This run uses the IHP SG13G2 PDK with a modified .lib file. The gates' delay, capacitance and power values were changed, so the results differ from those of the original IHP SG13G2. The other PDK files (.lef, .gds, wire RC) are unchanged.

===== config.mk =====
export PLATFORM = ihp-sg13g2
export DESIGN_NAME = fpnew_rounding_pipe
export DESIGN_NICKNAME = d
export VERILOG_FILES = /design/src/rtl/fpnew_pkg_snax.sv /design/src/rtl/fpnew_rounding_lane.sv /design/src/rtl/fpnew_rounding_pipe.sv
export SDC_FILE = /design/constraint.sdc
export NUM_CORES = 1
export LEC_CHECK = 0
export ABC_CLOCK_PERIOD_IN_PS = 1400
export BUFFER_PORTS_ARGS = -buffer_cell sg13g2_buf_2
export CORE_MARGIN = 22
export CORE_UTILIZATION = 48
export DETAILED_ROUTE_END_ITERATION = 10
export LIB_FILES = /design/modified/sg13g2_stdcell_typ_1p20V_25C.lib
export PLACE_DENSITY = 0.8
export SYNTH_ARGS = -nofsm -noshare
export SYNTH_HDL_FRONTEND = slang
export SYNTH_SLANG_ARGS = --single-unit

===== constraint.sdc =====
create_clock -name clk_i -period 1.4 [get_ports clk_i]
set_input_delay 0.14 -clock clk_i [delete_from_list [all_inputs] [get_ports clk_i]]
set_output_delay 0.14 -clock clk_i [all_outputs]
set_load 0.05 [all_outputs]

===== src/rtl/fpnew_pkg_snax.sv =====
// ============================================================================
// Package      : fpnew_pkg_snax
// Description  : Rounding-mode encoding, status struct and helpers shared by
//                the rounding pipeline and its lanes.
// Revision     : 1.0 - initial release
// ============================================================================
`default_nettype none

package fpnew_pkg_snax;

    typedef enum logic [2:0] {
        RNE = 3'b000,
        RTZ = 3'b001,
        RDN = 3'b010,
        RUP = 3'b011,
        RMM = 3'b100,
        ROD = 3'b101,
        DYN = 3'b111
    } roundmode_e;

    typedef struct packed {
        logic inexact;
        logic carry;
        logic exact_zero;
    } round_status_t;

    // ROD and DYN exist in the encoding but are not supported by this stage
    function automatic logic is_valid_roundmode(input logic [2:0] mode);
        case (mode)
            RNE, RTZ, RDN, RUP, RMM: return 1'b1;
            default:                 return 1'b0;
        endcase
    endfunction

endpackage

`default_nettype wire


===== src/rtl/fpnew_rounding_lane.sv =====
// ============================================================================
// Module       : fpnew_rounding_lane
// Description  : Combinational single-lane IEEE-754 round-up decision,
//                increment and status flag generation.
// Revision     : 1.0 - initial release
// ============================================================================
`default_nettype none

module fpnew_rounding_lane
    import fpnew_pkg_snax::*;
#(
    parameter int AbsWidth = 16
) (
    input  logic [AbsWidth-1:0] abs_i,
    input  logic                sign_i,
    input  logic [1:0]          rs_i,
    input  logic                eff_sub_i,
    input  roundmode_e          rnd_mode_i,
    output logic [AbsWidth-1:0] abs_o,
    output logic                sign_o,
    output round_status_t       status_o
);

    logic w_round_up;
    logic w_exact_zero;

    // Unsupported encodings fall to the default and behave as truncation
    always_comb begin
        w_round_up = 1'b0;
        case (rnd_mode_i)
            RNE: begin
                case (rs_i)
                    2'b10:   w_round_up = abs_i[0];
                    2'b11:   w_round_up = 1'b1;
                    default: w_round_up = 1'b0;
                endcase
            end
            RDN:     w_round_up = (|rs_i) & sign_i;
            RUP:     w_round_up = (|rs_i) & ~sign_i;
            RMM:     w_round_up = rs_i[1];
            default: w_round_up = 1'b0;
        endcase
    end

    assign w_exact_zero = (abs_i == '0) && (rs_i == 2'b00);

    assign abs_o               = abs_i + AbsWidth'(w_round_up);
    assign status_o.inexact    = |rs_i;
    assign status_o.carry      = w_round_up & (&abs_i);
    assign status_o.exact_zero = w_exact_zero;
    // A cancelled sum is +0 except when rounding toward -inf
    assign sign_o = (w_exact_zero & eff_sub_i) ? (rnd_mode_i == RDN) : sign_i;

endmodule

`default_nettype wire


===== src/rtl/fpnew_rounding_pipe.sv =====
// ============================================================================
// Module       : fpnew_rounding_pipe
// Description  : Multi-lane rounding stage with an elastic valid/ready
//                pipeline, tag passthrough and flush.
//                Optional per-lane mask: FPNEW_ROUNDING_LANE_MASK_EN.
// Revision     : 1.0 - initial release
// ============================================================================
`default_nettype none

module fpnew_rounding_pipe
    import fpnew_pkg_snax::*;
#(
    parameter int NumLanes    = 4,
    parameter int AbsWidth    = 16,
    parameter int NumPipeRegs = 1,
    parameter int TagWidth    = 4
) (
    input  logic                         clk_i,
    input  logic                         rst_ni,
    input  logic                         flush_i,
    input  logic                         in_valid_i,
    output logic                         in_ready_o,
    input  logic [2:0]                   rnd_mode_i,
    input  logic [NumLanes-1:0]          eff_sub_i,
    input  logic [NumLanes*AbsWidth-1:0] abs_value_i,
    input  logic [NumLanes-1:0]          sign_i,
    input  logic [NumLanes*2-1:0]        rs_bits_i,
    input  logic [TagWidth-1:0]          tag_i,
`ifdef FPNEW_ROUNDING_LANE_MASK_EN
    input  logic [NumLanes-1:0]          lane_mask_i,
`endif
    output logic                         out_valid_o,
    input  logic                         out_ready_i,
    output logic [NumLanes*AbsWidth-1:0] abs_rounded_o,
    output logic [NumLanes-1:0]          sign_o,
    output logic [NumLanes-1:0]          exact_zero_o,
    output logic [NumLanes-1:0]          inexact_o,
    output logic [NumLanes-1:0]          carry_o,
    output logic                         mode_err_o,
    output logic [TagWidth-1:0]          tag_o,
    output logic                         busy_o
);

    localparam int LW = NumLanes * AbsWidth;
    localparam int PW = LW + 4 * NumLanes + 1 + TagWidth;

    logic [NumLanes-1:0] w_lane_en;
    logic [LW-1:0]       w_abs;
    logic [NumLanes-1:0] w_sign;
    logic [NumLanes-1:0] w_inexact;
    logic [NumLanes-1:0] w_carry;
    logic [NumLanes-1:0] w_zero;
    logic                w_mode_err;
    logic [PW-1:0]       w_payload;
    logic [PW-1:0]       w_out_payload;

`ifdef FPNEW_ROUNDING_LANE_MASK_EN
    assign w_lane_en = lane_mask_i;
`else
    assign w_lane_en = '1;
`endif

    for (genvar l = 0; l < NumLanes; l++) begin : g_lane
        logic [AbsWidth-1:0] w_abs_l;
        logic                w_sign_l;
        round_status_t       w_status_l;

        fpnew_rounding_lane #(
            .AbsWidth (AbsWidth)
        ) u_lane (
            .abs_i      (abs_value_i[l*AbsWidth +: AbsWidth]),
            .sign_i     (sign_i[l]),
            .rs_i       (rs_bits_i[2*l +: 2]),
            .eff_sub_i  (eff_sub_i[l]),
            .rnd_mode_i (roundmode_e'(rnd_mode_i)),
            .abs_o      (w_abs_l),
            .sign_o     (w_sign_l),
            .status_o   (w_status_l)
        );

        assign w_abs[l*AbsWidth +: AbsWidth] = w_lane_en[l] ? w_abs_l : '0;
        assign w_sign[l]    = w_lane_en[l] & w_sign_l;
        assign w_inexact[l] = w_lane_en[l] & w_status_l.inexact;
        assign w_carry[l]   = w_lane_en[l] & w_status_l.carry;
        assign w_zero[l]    = w_lane_en[l] & w_status_l.exact_zero;
    end

    assign w_mode_err = ~is_valid_roundmode(rnd_mode_i);
    assign w_payload  = {w_abs, w_sign, w_inexact, w_carry, w_zero, w_mode_err, tag_i};
    assign {abs_rounded_o, sign_o, inexact_o, carry_o, exact_zero_o, mode_err_o, tag_o} = w_out_payload;

    if (NumPipeRegs == 0) begin : g_comb
        assign w_out_payload = w_payload;
        assign out_valid_o   = in_valid_i & ~flush_i;
        assign in_ready_o    = out_ready_i;
        assign busy_o        = 1'b0;
    end else begin : g_pipe
        logic [NumPipeRegs-1:0] r_valid;
        logic [PW-1:0]          r_data [NumPipeRegs];
        logic [NumPipeRegs-1:0] w_ready;
        logic [NumPipeRegs:0]   w_vin;
        logic [PW-1:0]          w_din  [NumPipeRegs+1];

        assign w_vin    = {r_valid, in_valid_i};
        assign w_din[0] = w_payload;
        for (genvar k = 0; k < NumPipeRegs; k++) begin : g_link
            assign w_din[k+1] = r_data[k];
        end

        // A stage can load when any stage from it to the output has a hole
        always_comb begin
            w_ready = '0;
            for (int k = 0; k < NumPipeRegs; k++) begin
                w_ready[k] = out_ready_i;
                for (int j = k; j < NumPipeRegs; j++) begin
                    if (!r_valid[j]) w_ready[k] = 1'b1;
                end
            end
        end

        always_ff @(posedge clk_i or negedge rst_ni) begin
            if (!rst_ni) begin
                r_valid <= '0;
                for (int k = 0; k < NumPipeRegs; k++) r_data[k] <= '0;
            end else begin
                for (int k = 0; k < NumPipeRegs; k++) begin
                    if (flush_i) begin
                        r_valid[k] <= 1'b0;
                    end else if (w_ready[k]) begin
                        r_valid[k] <= w_vin[k];
                    end
                    if (w_ready[k] && w_vin[k] && !flush_i) begin
                        r_data[k] <= w_din[k];
                    end
                end
            end
        end

        assign in_ready_o    = w_ready[0];
        assign out_valid_o   = r_valid[NumPipeRegs-1];
        assign w_out_payload = w_din[NumPipeRegs];
        assign busy_o        = |r_valid;
    end

endmodule

`default_nettype wire

===== ihp-sg13g2_excerpts/config.mk =====
# Some lines of ihp-sg13g2/config.mk
# The design's config.mk overrides what is set with ?=.
export DONT_USE_CELLS += \
sg13g2_lgcp_1 \
sg13g2_sighold \
sg13g2_slgcp_1 \
sg13g2_dfrbp_2
export CORE_MARGIN ?= 17.5
export PLACE_DENSITY ?= 0.65
export MIN_ROUTING_LAYER    ?= Metal2
export MAX_ROUTING_LAYER    ?= Metal5

===== ihp-sg13g2_excerpts/tech.lef =====
# Some lines of ihp-sg13g2/lef/sg13g2_tech.lef
LAYER Metal2
  TYPE ROUTING ;
  DIRECTION VERTICAL ;
  PITCH 0.48 ;
  WIDTH 0.20 ;
END Metal2
LAYER Metal3
  TYPE ROUTING ;
  DIRECTION HORIZONTAL ;
  PITCH 0.42 ;
  WIDTH 0.20 ;
END Metal3
LAYER Metal4
  TYPE ROUTING ;
  DIRECTION VERTICAL ;
  PITCH 0.48 ;
  WIDTH 0.20 ;
END Metal4
LAYER Metal5
  TYPE ROUTING ;
  DIRECTION HORIZONTAL ;
  PITCH 0.42 ;
  WIDTH 0.20 ;
END Metal5
# Some lines of ihp-sg13g2/lef/sg13g2_stdcell.lef
SITE CoreSite
  CLASS CORE ;
  SIZE 0.48 BY 3.78 ;
END CoreSite

===== ihp-sg13g2_excerpts/setRC.tcl =====
# Some lines of ihp-sg13g2/setRC.tcl
# Resistance in kohm and capacitance in pF, per um of wire. Final timing uses extracted values instead.
set_layer_rc -layer Metal2 -resistance 2.53519E-03 -capacitance 1.69121E-04
set_layer_rc -layer Metal3 -resistance 1.54329E-03 -capacitance 1.82832E-04
set_layer_rc -layer Metal4 -resistance 6.31424E-04 -capacitance 1.66454E-04
set_layer_rc -layer Metal5 -resistance 6.84051E-04 -capacitance 8.57431E-05
set_wire_rc -signal -resistance 2.07259E-03 -capacitance 1.73072E-04
set_wire_rc -clock -resistance 2.48603E-03 -capacitance 1.44812E-04

===== ihp-sg13g2_excerpts/modified/cells.lib =====
/* modified .lib: these are not the original PDK's values */
/* Excerpt of the modified library that the flow read. Cells: for some kinds of gate, the type with
   the most instances after synthesis of run 1. It also covers part of the worst setup path after
   layout of run 1. Some of that path's arcs have their delay table, with only the index points near
   the path's slews and loads. The other tables are samples, cut to their first index points.
   Everything else is left out. */
/* /design/modified/sg13g2_stdcell_typ_1p20V_25C.lib (modified) */
library (sg13g2_stdcell_typ_1p20V_25C) {
  delay_model : table_lookup;
  capacitive_load_unit (1,pf);
  leakage_power_unit : "1pW";
  time_unit : "1ns";
  voltage_unit : "1V";
  input_threshold_pct_fall : 50;
  input_threshold_pct_rise : 50;
  nom_voltage : 1.2;
  output_threshold_pct_fall : 50;
  output_threshold_pct_rise : 50;
  slew_lower_threshold_pct_fall : 20;
  slew_lower_threshold_pct_rise : 20;
  slew_upper_threshold_pct_fall : 80;
  slew_upper_threshold_pct_rise : 80;
  power_lut_template (POWER_7x7ds1) {
    variable_1 : input_transition_time;
    variable_2 : total_output_net_capacitance;
  }
  lu_table_template (TIMING_DELAY_7x7ds1) {
    variable_1 : input_net_transition;
    variable_2 : total_output_net_capacitance;
  }
  power_lut_template (passive_POWER_7x1ds1) {
    variable_1 : input_transition_time;
  }
  cell (sg13g2_a21o_1) {
    area : 12.7008;
    cell_leakage_power : 202.619;
    pin (X) {
      direction : "output";
      function : "((A1*A2)+B1)";
      timing () {
        related_pin : "A1";
        timing_sense : positive_unate;
        timing_type : combinational;
        cell_rise (TIMING_DELAY_7x7ds1) {
          index_1 ("0.0186, 0.0966, 0.174");
          index_2 ("0.001, 0.0234");
          values ( \
            "0.115499, 0.216588", \
            "0.166799, 0.268066", \
            "0.203156, 0.306029" \
          );
        }
      }
    }
    pin (A1) {
      direction : "input";
      capacitance : 0.00211971;
    }
    pin (A2) {
      direction : "input";
      capacitance : 0.00218973;
    }
    pin (B1) {
      direction : "input";
      capacitance : 0.00205267;
    }
  }
  cell (sg13g2_and2_1) {
    area : 9.072;
    cell_leakage_power : 92.1987;
    pin (X) {
      direction : "output";
      function : "(A*B)";
      timing () {
        related_pin : "A";
        timing_sense : positive_unate;
        timing_type : combinational;
        cell_rise (TIMING_DELAY_7x7ds1) {
          index_1 ("0.0186, 0.0966, 0.174");
          index_2 ("0.001, 0.0234, 0.039");
          values ( \
            "0.0775681, 0.158046, 0.209178", \
            "0.11523, 0.196847, 0.24789", \
            "0.139945, 0.222528, 0.273836" \
          );
        }
      }
    }
    pin (A) {
      direction : "input";
      capacitance : 0.00279682;
    }
    pin (B) {
      direction : "input";
      capacitance : 0.00278973;
    }
  }
  cell (sg13g2_buf_1) {
    area : 7.2576;
    cell_leakage_power : 142.309;
    pin (X) {
      direction : "output";
      function : "A";
      timing () {
        related_pin : "A";
        timing_sense : positive_unate;
        timing_type : combinational;
        cell_fall (TIMING_DELAY_7x7ds1) {
          index_1 ("0.0186, 0.0966");
          index_2 ("0.001, 0.0234, 0.039");
          values ( \
            "0.0700887, 0.143495, 0.189889", \
            "0.11369, 0.189041, 0.235523" \
          );
        }
      }
    }
    pin (A) {
      direction : "input";
      capacitance : 0.00244446;
    }
  }
  cell (sg13g2_buf_2) {
    area : 9.072;
    pin (X) {
      direction : "output";
      function : "A";
      timing () {
        related_pin : "A";
        timing_sense : positive_unate;
        timing_type : combinational;
        cell_fall (TIMING_DELAY_7x7ds1) {
          index_1 ("0.0966, 0.174, 0.3294");
          index_2 ("0.001, 0.0468, 0.078");
          values ( \
            "0.129447, 0.212998, 0.259845", \
            "0.161172, 0.247256, 0.294306", \
            "0.205929, 0.298342, 0.345315" \
          );
        }
      }
    }
    pin (A) {
      direction : "input";
      capacitance : 0.0028288;
    }
  }
  cell (sg13g2_dfrbpq_1) {
    area : 48.9888;
    cell_leakage_power : 316.52;
    pin (Q) {
      direction : "output";
      function : "IQ";
      timing () {
        related_pin : "CLK";
        timing_sense : non_unate;
        timing_type : rising_edge;
        cell_rise (TIMING_DELAY_7x7ds1) {
          index_1 ("0.0186, 0.0966");
          index_2 ("0.001, 0.0234, 0.039");
          values ( \
            "0.181322, 0.257005, 0.307252", \
            "0.224904, 0.301254, 0.351635" \
          );
        }
      }
    }
    pin (CLK) {
      direction : "input";
      capacitance : 0.00285277;
      internal_power () {
        rise_power (passive_POWER_7x1ds1) {
          index_1 ("0.0186, 0.0966");
          values ( \
            "0.00729089, 0.00703593" \
          );
        }
      }
    }
    pin (D) {
      direction : "input";
      capacitance : 0.00146221;
    }
    pin (RESET_B) {
      direction : "input";
      capacitance : 0.00523926;
    }
    ff (IQ,IQN) {
      clear : "RESET_B'";
      clocked_on : "CLK";
      next_state : "D";
    }
  }
  cell (sg13g2_inv_1) {
    area : 5.4432;
    cell_leakage_power : 70.5636;
    pin (Y) {
      direction : "output";
      function : "!(A)";
      timing () {
        related_pin : "A";
        timing_sense : negative_unate;
        timing_type : combinational;
        cell_rise (TIMING_DELAY_7x7ds1) {
          index_1 ("0.0186, 0.0966");
          index_2 ("0.001, 0.0234, 0.039");
          values ( \
            "0.0180969, 0.0747093, 0.112761", \
            "0.0350534, 0.112094, 0.151661" \
          );
        }
      }
    }
    pin (A) {
      direction : "input";
      capacitance : 0.00283878;
    }
  }
  cell (sg13g2_mux2_1) {
    area : 18.144;
    cell_leakage_power : 182.291;
    pin (X) {
      direction : "output";
      function : "(!S*A0)+(S*A1)";
      timing () {
        related_pin : "A0";
        timing_sense : positive_unate;
        timing_type : combinational;
        cell_rise (TIMING_DELAY_7x7ds1) {
          index_1 ("0.0186, 0.0966");
          index_2 ("0.001, 0.0234, 0.039");
          values ( \
            "0.12442, 0.235637, 0.305544", \
            "0.180349, 0.29209, 0.362149" \
          );
        }
      }
    }
    pin (A0) {
      direction : "input";
      capacitance : 0.00216883;
    }
    pin (A1) {
      direction : "input";
      capacitance : 0.00225;
    }
    pin (S) {
      direction : "input";
      capacitance : 0.00393924;
    }
  }
  cell (sg13g2_nand2_1) {
    area : 7.2576;
    cell_leakage_power : 86.1203;
    pin (Y) {
      direction : "output";
      function : "!(A*B)";
    }
    pin (A) {
      direction : "input";
      capacitance : 0.00305909;
    }
    pin (B) {
      direction : "input";
      capacitance : 0.00315681;
    }
  }
  cell (sg13g2_nand4_1) {
    area : 10.8864;
    pin (Y) {
      direction : "output";
      function : "!(A*B*C*D)";
      timing () {
        related_pin : "A";
        timing_sense : negative_unate;
        timing_type : combinational;
        cell_fall (TIMING_DELAY_7x7ds1) {
          index_1 ("0.0186, 0.0966, 0.174");
          index_2 ("0.001, 0.0234");
          values ( \
            "0.0691421, 0.285814", \
            "0.100773, 0.326096", \
            "0.123061, 0.366321" \
          );
        }
      }
    }
    pin (A) {
      direction : "input";
      capacitance : 0.00304329;
    }
    pin (B) {
      direction : "input";
      capacitance : 0.00319096;
    }
    pin (C) {
      direction : "input";
      capacitance : 0.00321081;
    }
    pin (D) {
      direction : "input";
      capacitance : 0.0031793;
    }
  }
  cell (sg13g2_nor2_1) {
    area : 7.2576;
    cell_leakage_power : 106.971;
    pin (Y) {
      direction : "output";
      function : "!(A+B)";
    }
    pin (A) {
      direction : "input";
      capacitance : 0.00325353;
    }
    pin (B) {
      direction : "input";
      capacitance : 0.00312339;
    }
  }
  cell (sg13g2_nor4_2) {
    area : 21.7728;
    pin (Y) {
      direction : "output";
      function : "!(A+B+C+D)";
      timing () {
        related_pin : "C";
        timing_sense : negative_unate;
        timing_type : combinational;
        cell_rise (TIMING_DELAY_7x7ds1) {
          index_1 ("0.0186, 0.0966, 0.174");
          index_2 ("0.001, 0.0468");
          values ( \
            "0.096979, 0.388496", \
            "0.122075, 0.416187", \
            "0.138945, 0.441932" \
          );
        }
      }
    }
    pin (A) {
      direction : "input";
      capacitance : 0.006162;
    }
    pin (B) {
      direction : "input";
      capacitance : 0.00611736;
    }
    pin (C) {
      direction : "input";
      capacitance : 0.0060691;
    }
    pin (D) {
      direction : "input";
      capacitance : 0.00592135;
    }
  }
  cell (sg13g2_o21ai_1) {
    area : 9.072;
    cell_leakage_power : 81.0496;
    pin (Y) {
      direction : "output";
      function : "!((A1+A2)*B1)";
      timing () {
        related_pin : "A2";
        timing_sense : negative_unate;
        timing_type : combinational;
        cell_rise (TIMING_DELAY_7x7ds1) {
          index_1 ("0.0186, 0.0966");
          index_2 ("0.001, 0.0234");
          values ( \
            "0.0924044, 0.341855", \
            "0.138878, 0.398147" \
          );
        }
      }
      internal_power () {
        related_pin : "B1";
        rise_power (POWER_7x7ds1) {
          index_1 ("0.0186, 0.0966, 0.174");
          index_2 ("0.001, 0.0234, 0.039");
          values ( \
            "0.00124282, 0.0016197, 0.00161411", \
            "0.00113027, 0.00144649, 0.00147509", \
            "0.00123908, 0.00134034, 0.0014404" \
          );
        }
      }
    }
    pin (A1) {
      direction : "input";
      capacitance : 0.00367499;
    }
    pin (A2) {
      direction : "input";
      capacitance : 0.00364125;
    }
    pin (B1) {
      direction : "input";
      capacitance : 0.0034985;
    }
  }
  cell (sg13g2_or2_1) {
    area : 9.072;
    cell_leakage_power : 75.8307;
    pin (X) {
      direction : "output";
      function : "(A+B)";
      timing () {
        related_pin : "A";
        timing_sense : positive_unate;
        timing_type : combinational;
        cell_rise (TIMING_DELAY_7x7ds1) {
          index_1 ("0.0186, 0.0966, 0.174");
          index_2 ("0.001, 0.0234, 0.039");
          values ( \
            "0.0732767, 0.159043, 0.215506", \
            "0.12159, 0.208036, 0.264568", \
            "0.152746, 0.240323, 0.296802" \
          );
        }
      }
    }
    pin (A) {
      direction : "input";
      capacitance : 0.0017775;
    }
    pin (B) {
      direction : "input";
      capacitance : 0.00165393;
    }
  }
  cell (sg13g2_xnor2_1) {
    area : 14.5152;
    cell_leakage_power : 251.249;
    pin (Y) {
      direction : "output";
      function : "!(A^B)";
      timing () {
        related_pin : "B";
        timing_sense : non_unate;
        timing_type : combinational;
        cell_fall (TIMING_DELAY_7x7ds1) {
          index_1 ("0.0966, 0.174");
          index_2 ("0.001, 0.0234, 0.039");
          values ( \
            "0.0823873, 0.211752, 0.290911", \
            "0.101654, 0.249712, 0.332546" \
          );
        }
      }
      internal_power () {
        related_pin : "B";
        rise_power (POWER_7x7ds1) {
          index_1 ("0.0186, 0.0966, 0.174");
          index_2 ("0.001, 0.0234");
          values ( \
            "0.00509098, 0.00506982", \
            "0.00487518, 0.00497608", \
            "0.00487875, 0.004985" \
          );
        }
      }
    }
    pin (A) {
      direction : "input";
      capacitance : 0.00584666;
    }
    pin (B) {
      direction : "input";
      capacitance : 0.00529184;
    }
  }
}

(results with the modified .lib)
**The excerpt's cells in the synthesized netlist of run 1**

Instances and area:

| cell | number | area of all instances (sq um) |
|---|---|---|
| nand2_1 | 87 | 631.4 |
| dfrbpq_1 | 86 | 4213.0 |
| o21ai_1 | 77 | 698.5 |
| xnor2_1 | 46 | 667.7 |
| inv_1 | 27 | 147.0 |
| nor2_1 | 26 | 188.7 |
| buf_1 | 24 | 174.2 |
| nor4_2 | 13 | 283.0 |
| mux2_1 | 12 | 217.7 |
| nand4_1 | 12 | 130.6 |
| and2_1 | 10 | 90.7 |
| a21o_1 | 6 | 76.2 |
| buf_2 | 4 | 36.3 |
| or2_1 | 3 | 27.2 |
| other types (20) | 128 | 1571.2 |
| total | 561 | 9153.6 |

**Slew, load and delay along the final worst setup path of run 1**

With extracted wires. A load is pins plus wire; the timer also models wire resistance, so a delay can differ from the table's value at that load.

- Path type: input-to-reg
- Input arrival: 0.1400 ns

Arc by arc:

| cell | pins | edge in and out | input wire delay (ns) | input slew (ns) | load capacitance (pF) | cell delay (ns) | output arrival (ns) |
|---|---|---|---|---|---|---|---|
| dlygate4sd3_1 | A to X | rise to rise | 0.0000 | 0.0001 | 0.0094 | 0.4848 | 0.6248 |
| buf_2 | A to X | rise to rise | 0.0002 | 0.0763 | 0.0224 | 0.1553 | 0.7803 |
| nand4_1 | A to Y | rise to fall | 0.0003 | 0.0754 | 0.0058 | 0.1402 | 0.9208 |
| buf_2 | A to X | fall to fall | 0.0000 | 0.1265 | 0.0302 | 0.1954 | 1.1163 |
| buf_1 | A to X | fall to fall | 0.0004 | 0.0800 | 0.0112 | 0.1384 | 1.2550 |
| nor4_2 | C to Y | fall to rise | 0.0002 | 0.0591 | 0.0098 | 0.1660 | 1.4212 |
| xnor2_1 | B to Y | rise to fall | 0.0001 | 0.1502 | 0.0064 | 0.1302 | 1.5516 |
| o21ai_1 | A2 to Y | fall to rise | 0.0001 | 0.0740 | 0.0032 | 0.1502 | 1.7018 |

- Arrival time: 1.7019 ns
- Required time: 1.7170 ns
- Setup slack: 0.0151 ns

(results with the modified .lib)
==> results.md, run 1 <==
* First-pass GRT wire length at 37.7 mm
* R2R cell count at 6
* Syn. warnings at 1
* Pre-Repair DR Iteration Count at 4
* Post-DRT Antenna Nets at 0
* Transition time of the tightest slew-check pin at between 0.3 and 0.4 ns
* Final core utilization at 0.680
* Peak supply drop at approximately 7400 uV
* Clk sinks at 86
* Fillers at slightly above 900
* Net Sw Frac at 0.352
* Status: finished with violations
* Slowest CP cell: dlygate4sd3_1
* Max_slew headroom at 0.865
* Crit path depth at 8
* Core footprint at ~19000 um^2
* Clk pin slew, worst setup/hold paths at roughly 0.050 ns
* Die Span X at 182 um
* Hold slack at ~0.019 ns
* Synthesis-stage register bit count at 86
* Metal4 usage at 0.000407
* Crit. End Element: flip-flop
* Clk pwr share at 0.252
* Library cells used by synthesis at 34
* Rows at 36
* GRT Metal3 Usage at 0.146
* Cell Pwr Density at approximately 420 nW/um^2
* Die area at 33200 um^2
* Metal3 wire len at roughly 10 mm
* # DRC at 0
* CP cell instances: dlygate4sd3_1 > buf_2 > nand4_1 > buf_2 > buf_1 > nor4_2 > xnor2_1 > o21ai_1
* Avg WL per Cell at about 28 um
* Clock root buffer: buf_4
* Largest net degree at the start of global routing at 17
* LEAKAGE at ~480 nW
* Tcrit/Tclk final at 0.989
* Wire length on Metal2 at around 14 mm
* Vias in the first global route at between 5000 and 6000
* Clock skew at 0.00580 ns
* Clk buf depth at 2
* Final Max Slew Viols at 0
* Max-Cap Viols at 0
* Critical-path maximum fanout at 5
* Worst setup path class: in2reg
* NetSw at 1.89 mW
* Vias/cell at a little under 6
* CP Data Arrival Time at between 1.5 and 2 ns
* Htree depth at 4
* Congestion Overflow GR at 0
* Chip height at about 180 um
* Min cycle time layout at roughly 1.4 ns
* Nets at around 990
* Clock buffer count from CTS at 17
* Metal2 usage at 0.267
* Gr usage total at 0.0998
* Total number of vias at ~5300
* CTS tree: done
* Tap cell count at 0
* FF-to-FF End: g_pipe.r_data[32]
* Failing checks: max-fanout violations
* Crit-path leading delay family: buffers and inverters
* Critical Path End: g_pipe.r_data[30]
* Metal4 wire len at just over 900 um
* WP buf/inv at 4
* Antenna Cells at 0
* Most frequent cell on the critical path: buf_2
* Initial antenna violation count at 0
* Cell Area, Synth at ~9000 um^2
* Reg2reg setup slack at 0.02 ns
* Comb power frac at 0.271
* DPL Wire Length at 19.8 mm
* Max-fanout violation count at 1
* Worst-Skew Late Latency at around 0.48 ns
* Total routed wirelength at 25.1 mm
* Port bufs at 179
* Final GP Congestion at slightly above 0.6
* Mapped Cells at around 560
* Share of layout cells above drive strength 1 at 0.302
* Hold Path Class: in2reg
* Flop pwr share at 0.477
* RSZ-0062 raised after global routing: yes
* Drt initial violations at 316
* Syn nets at approximately 650
* Pint at about 3.5 mW
* Register area share after synthesis at 0.460
* Initial core utilization at 0.488
* Area growth syn-to-layout at 39.2%
* Final setup viols at 0
* RR Startpoint: busy_o
* Synthesized area per cell at around 16 um^2
* Final Hold Fails at 0
* Worst setup SP type: input pin
* Critical path's largest stage delay at 0.48 ns
* Crit path required time at roughly 1.7 ns
* Most Used Layer, Global Route: Metal2
* Worst Setup SP: abs_value_i[6]
* Top-level port count at 180
* Max Freq at slightly above 700 MHz
==> stage by stage <==
stage	worst slack (ns)	std cells	area, um^2	setup TNS (ns)	total power [mW]
floorplan	-0.124	561	9480	-8.25	3.46
global placement	-0.347	837	11500	-13.76	3.94
detailed placement	-0.402	839	11500	-17.92	3.98
CTS	0.00866	898	12500	0	5.39
global route	-0.0616	907	12700	-0.402	5.62
finish	0.0151	907	12700	0	5.37
==> worst reg2reg max path: cells and delay by family, from the launching register on <==
kind / cells / stage delay (ns)
flip-flops: 1 / 0.23
AND/OR/NAND/NOR: 2 / 0.32
AO/OA/AOI/OAI: 1 / 0.20
buffers and inverters: 3 / 0.43
==> metal layers <==
metal / up-vias / share of wire
Metal2: 2441 / 0.55
Metal1: 2677 / -
Metal5: - / 0.00012
Metal3: 173 / 0.41
Metal4: 2 / 0.037
==> Yosys cell counts <==
| master | number | area share |
|---|---|---|
| a21oi_2 | 1 | 0.0016 |
| nand2_1 | 87 | 0.069 |
| nor2_1 | 26 | 0.021 |
| a21o_1 | 6 | 0.0083 |
| o21ai_1 | 77 | 0.076 |
| buf_8 | 4 | 0.010 |
| and2_1 | 10 | 0.0099 |
| nand2b_1 | 5 | 0.0050 |
| nor4_1 | 20 | 0.024 |
| and4_1 | 5 | 0.0079 |
| buf_16 | 3 | 0.015 |
| nand4_1 | 12 | 0.014 |
| nor3_2 | 1 | 0.0018 |
| buf_1 | 24 | 0.019 |
| buf_4 | 3 | 0.0048 |
| and3_1 | 2 | 0.0028 |
| or2_2 | 1 | 0.0012 |
| dfrbpq_1 | 86 | 0.46 |
| nand3b_1 | 6 | 0.0083 |
| a22oi_1 | 1 | 0.0012 |
| nor3_1 | 19 | 0.019 |
| nand3_1 | 29 | 0.029 |
| or2_1 | 3 | 0.0030 |
| inv_1 | 27 | 0.016 |
| nor4_2 | 13 | 0.031 |
| nor2b_1 | 1 | 0.00099 |
| nand2b_2 | 1 | 0.0016 |
| a221oi_1 | 2 | 0.0032 |
| nor2b_2 | 1 | 0.0014 |
| mux2_1 | 12 | 0.024 |
| buf_2 | 4 | 0.0040 |
| a21oi_1 | 5 | 0.0050 |
| xor2_1 | 18 | 0.029 |
| xnor2_1 | 46 | 0.073 |
==> logic make-up (layout without fill, tap and decap cells) <==
family | Yosys count | in the layout | synth area share
AO/OA/AOI/OAI | 92 | 92 | 0.0955
XOR/XNOR | 64 | 64 | 0.101
buffers and inverters | 65 | 411 | 0.0690
flip-flops | 86 | 86 | 0.460
multiplexers | 12 | 12 | 0.0238
AND/OR/NAND/NOR | 242 | 242 | 0.250
==> registers in the layout, indices dropped and copies added, names as in the netlist <==
signal,flops
busy_o,1
g_pipe.r_data,85
==> power groups by stage <==
stage	clock [mW]	combinational (mW)	sequential, mW
after floorplan	0	0.343	3.12
after global placement	0	1.36	2.58
after detailed placement	0	1.39	2.59
after CTS	1.38	1.44	2.56
after global routing	1.47	1.56	2.59
final	1.35	1.46	2.56
==> cells in the final DEF (no fill, tap or decap), drive strengths merged, types with 18 or more instances in the layout <==
master	n
nand3	29
nor2	26
dfrbpq	86
nor3	20
o21ai	77
dlygate4sd3	30
buf	341
xnor2	46
nor4	33
xor2	18
inv	37
nand2	87
==> layout make-up <==
class	count	area, um^2	share of cell area
inverter	27	147	0.0115
timing repair buffer	357	3540	0.278
sequential	86	4210	0.331
clock buffer	17	392	0.0308
clock inverter	10	54.4	0.00427
multi-input combinational	410	4390	0.345
==> worst min path at each step <==
| stage | from | endpoint | slack [ns] | cells past startpoint |
|---|---|---|---|---|
| after floorplan | flush_i | busy_o | 0.21 | 1 |
| after global placement | flush_i | busy_o | 0.30 | 2 |
| after detailed placement | flush_i | busy_o | 0.31 | 2 |
| after CTS | abs_value_i[45] | g_pipe.r_data[66] | 0.0007 | 3 |
| after global routing | abs_value_i[28] | g_pipe.r_data[49] | 0.01 | 3 |
| final | abs_value_i[60] | g_pipe.r_data[81] | 0.02 | 3 |
==> what timing repair did <==
item / CTS / global route
pin swaps: 0 / 21
hold buffers: 32 / 1
resized for setup: 4 / 28
hold endpoints to repair: 33 / 1
endpoints found under the setup margin: 12 / 54
setup buffers: 1 / 11
Note: power is estimated with default switching activity, not from simulation.
==> inputs of run 2 (changes only) <==
--- a/config.mk
+++ b/config.mk
@@ -5,11 +5,12 @@
 export SDC_FILE = /design/constraint.sdc
 export NUM_CORES = 1
 export LEC_CHECK = 0
-export ABC_CLOCK_PERIOD_IN_PS = 1400
+export ABC_CLOCK_PERIOD_IN_PS = 1100
 export BUFFER_PORTS_ARGS = -buffer_cell sg13g2_buf_2
 export CORE_MARGIN = 22
 export CORE_UTILIZATION = 48
 export DETAILED_ROUTE_END_ITERATION = 10
+export GPL_TIMING_DRIVEN = 0
 export LIB_FILES = /design/modified/sg13g2_stdcell_typ_1p20V_25C.lib
 export PLACE_DENSITY = 0.8
 export SYNTH_ARGS = -nofsm -noshare
==> constraint.sdc (replaced) <==
create_clock -name clk_i -period 1.1 [get_ports clk_i]
set_input_delay 0.11 -clock clk_i [delete_from_list [all_inputs] [get_ports clk_i]]
set_output_delay 0.11 -clock clk_i [all_outputs]
set_load 0.05 [all_outputs]
(results with the modified .lib)
==> results.md, run 2 (synthesized netlist as in run 1, its figures left out) <==
* Vias/cell at 6.68 (+14%)
* Tcrit/Tclk final at 1.36
* Worst-Skew Late Latency at 0.50 ns (+0.02 ns)
* Antenna Cells at 0 (unchanged)
* Final setup viols at 87 (+87)
* Max-fanout violation count at 1 (unchanged)
* DPL Wire Length at 20.0 mm (+1.2%)
* Port bufs at 175 (-2.2%)
* First-pass GRT wire length at 42.7 mm (+13%)
* Core footprint at 18700 um^2 (unchanged)
* Top-level port count at 180 (unchanged)
* Wire length on Metal2 at 17.4 mm (+26%)
* Clock root buffer: buf_4
* Total number of vias at 6090 (+15%)
* Clk buf depth at 2 (unchanged)
* Critical-path maximum fanout at 8 (+3)
* Share of layout cells above drive strength 1 at 0.372 (+0.0696)
* Area growth syn-to-layout at 67.5%
* Clock skew at 0.0109 ns (+0.00510 ns)
* Setup slack after layout at -0.391 ns (-0.406 ns)
* Pre-Repair DR Iteration Count at 4 (unchanged)
* Most frequent cells in the layout: buf_2, buf_8, o21ai_1
* Final Hold Fails at 0 (unchanged)
* Congestion Overflow GR at 0 (unchanged)
* # DRC at 0 (unchanged)
* Chip height at 182 um (unchanged)
* Commonest non-fill, non-tap cell in the layout: buf_2
* CTS tree: done
* CP Data Arrival Time at 1.80 ns (+0.10 ns)
* Post-DRT Antenna Nets at 0 (unchanged)
* LEAKAGE at 452 nW (-6.5%)
* Crit. End Element: flip-flop
* Final GP Congestion at 0.594 (-1.6%)
* Max-Cap Viols at 0 (unchanged)
* Gr usage total at 0.115 (+0.0150)
* Die Span X at 182 um (unchanged)
* Die area at 33200 um^2 (unchanged)
* Rows at 36 (unchanged)
* Peak supply drop at 21100 uV (+180%)
* Nets at 996 (+0.50%)
* Clk sinks at 86 (unchanged)
* Metal4 wire len at 3.12 mm (+240%)
* Transition time of the tightest slew-check pin at 0.396 ns (+0.0584 ns)
* Crit path required time at 1.40 ns (-0.32 ns)
* Clk pin slew, worst setup/hold paths at 0.05 ns (about the same)
* Worst setup SP type: input pin
* Vias in the first global route at 5655 (+5.7%)
* Clock buffer count from CTS at 17 (unchanged)
* Worst setup path class: in2reg
* Drt initial violations at 641 (+100%)
* Tap cell count at 0 (unchanged)
* Max Freq at 671 MHz
* Total routed wirelength at 33.6 mm (+34%)
* RSZ-0062 raised after global routing: yes
* Max_slew headroom at 0.842 (-0.0233)
* Failing checks: max-fanout violations, negative setup slack
* Metal3 wire len at 13.0 mm (+26%)
* Total Power at 7.62 mW (+42%)
* Initial antenna violation count at 0 (unchanged)
* Cell Pwr Density at 497 nW/um^2 (+18%)
* Hold Path Class: in2reg
* Final Max Slew Viols at 0 (unchanged)
* Min cycle time layout at 1.49 ns
* Initial core utilization at 0.488 (unchanged)
* Htree depth at 4 (unchanged)
* Largest net degree at the start of global routing at 17 (unchanged)
* Final setup TNS at -16.93 ns (-16.93 ns)
* Status: finished with violations
* Avg WL per Cell at 36.9 um (+33%)
* Largest register FFs at 85 (unchanged)
* Most flop-heavy register: g_pipe.r_data
-- run 2: where the power goes --
part / internal (mW) / switching (mW) / total, mW
logic: 0.959 / 1.52 / 2.48
registers: 3.12 / 0.242 / 3.36
clock network: 0.830 / 0.941 / 1.77
-- run 2: final cells by class --
class                      count  area [um^2]
multi-input combinational    410         4490
timing repair buffer         325         5030
inverter                      27          147
fill                         600         3420
buffer                        37          971
clock inverter                10         54.4
sequential                    86         4240
clock buffer                  17          392
-- run 2: worst paths after layout --
| check | slack (ns) | endpoint | start | depth (start not counted) |
|---|---|---|---|---|
| hold reg to reg | 0.37 | g_pipe.r_data[24] | g_pipe.r_data[24] | 2 |
| setup / recovery | -0.39 | g_pipe.r_data[65] | rnd_mode_i[0] | 11 |
| max in group asynchronous | 0.06 | g_pipe.r_data[15] | rst_ni | 4 |
| min in group asynchronous | 0.47 | g_pipe.r_data[52] | rst_ni | 3 |
| hold / removal | 0.02 | g_pipe.r_data[73] | abs_value_i[52] | 3 |
| setup reg to reg | -0.29 | g_pipe.r_data[65] | busy_o | 9 |
-- run 2: routing by layer --
metal,vias to the layer above,part of all wire,track usage
Metal5,-,0.0021,0
Metal4,17,0.093,0.00787
Metal3,453,0.39,0.165
Metal2,2926,0.52,0.304
Metal1,2694,-,-
-- run 2: repair_timing --
item / in CTS / in global routing
setup buffers: 26 / 15
resized for setup: 109 / 183
hold buffers: 67 / 5
endpoints found under the hold margin: 62 / 5
pin swaps: 60 / 28
setup endpoints to repair: 85 / 157
-- run 2: stage by stage --
step / setup WS, ns / cells / hold slack [ns] / area (um^2) / utilization
2_1_floorplan: -0.424 / 561 / 0.178 / 9520 / -
3_3_place_gp: -0.752 / 736 / 0.270 / 11100 / 0.593
3_5_place_dp: -1.31 / 776 / 0.297 / 11400 / 0.608
4_1_cts: -0.251 / 894 / 0.000888 / 13900 / 0.740
5_1_grt: -0.422 / 912 / 0.00898 / 15300 / 0.818
6_report: -0.391 / 912 / 0.0190 / 15300 / 0.818
-- run 2: worst max-delay path, stage by stage --
cell and delay, ns:
buf_16 0.08, buf_16 0.10, buf_16 0.10, xnor2_1 0.15, o21ai_1 0.20, a21oi_2 0.21, buf_8 0.17, buf_16 0.12
nor4_2 0.16, xnor2_1 0.16, o21ai_1 0.23
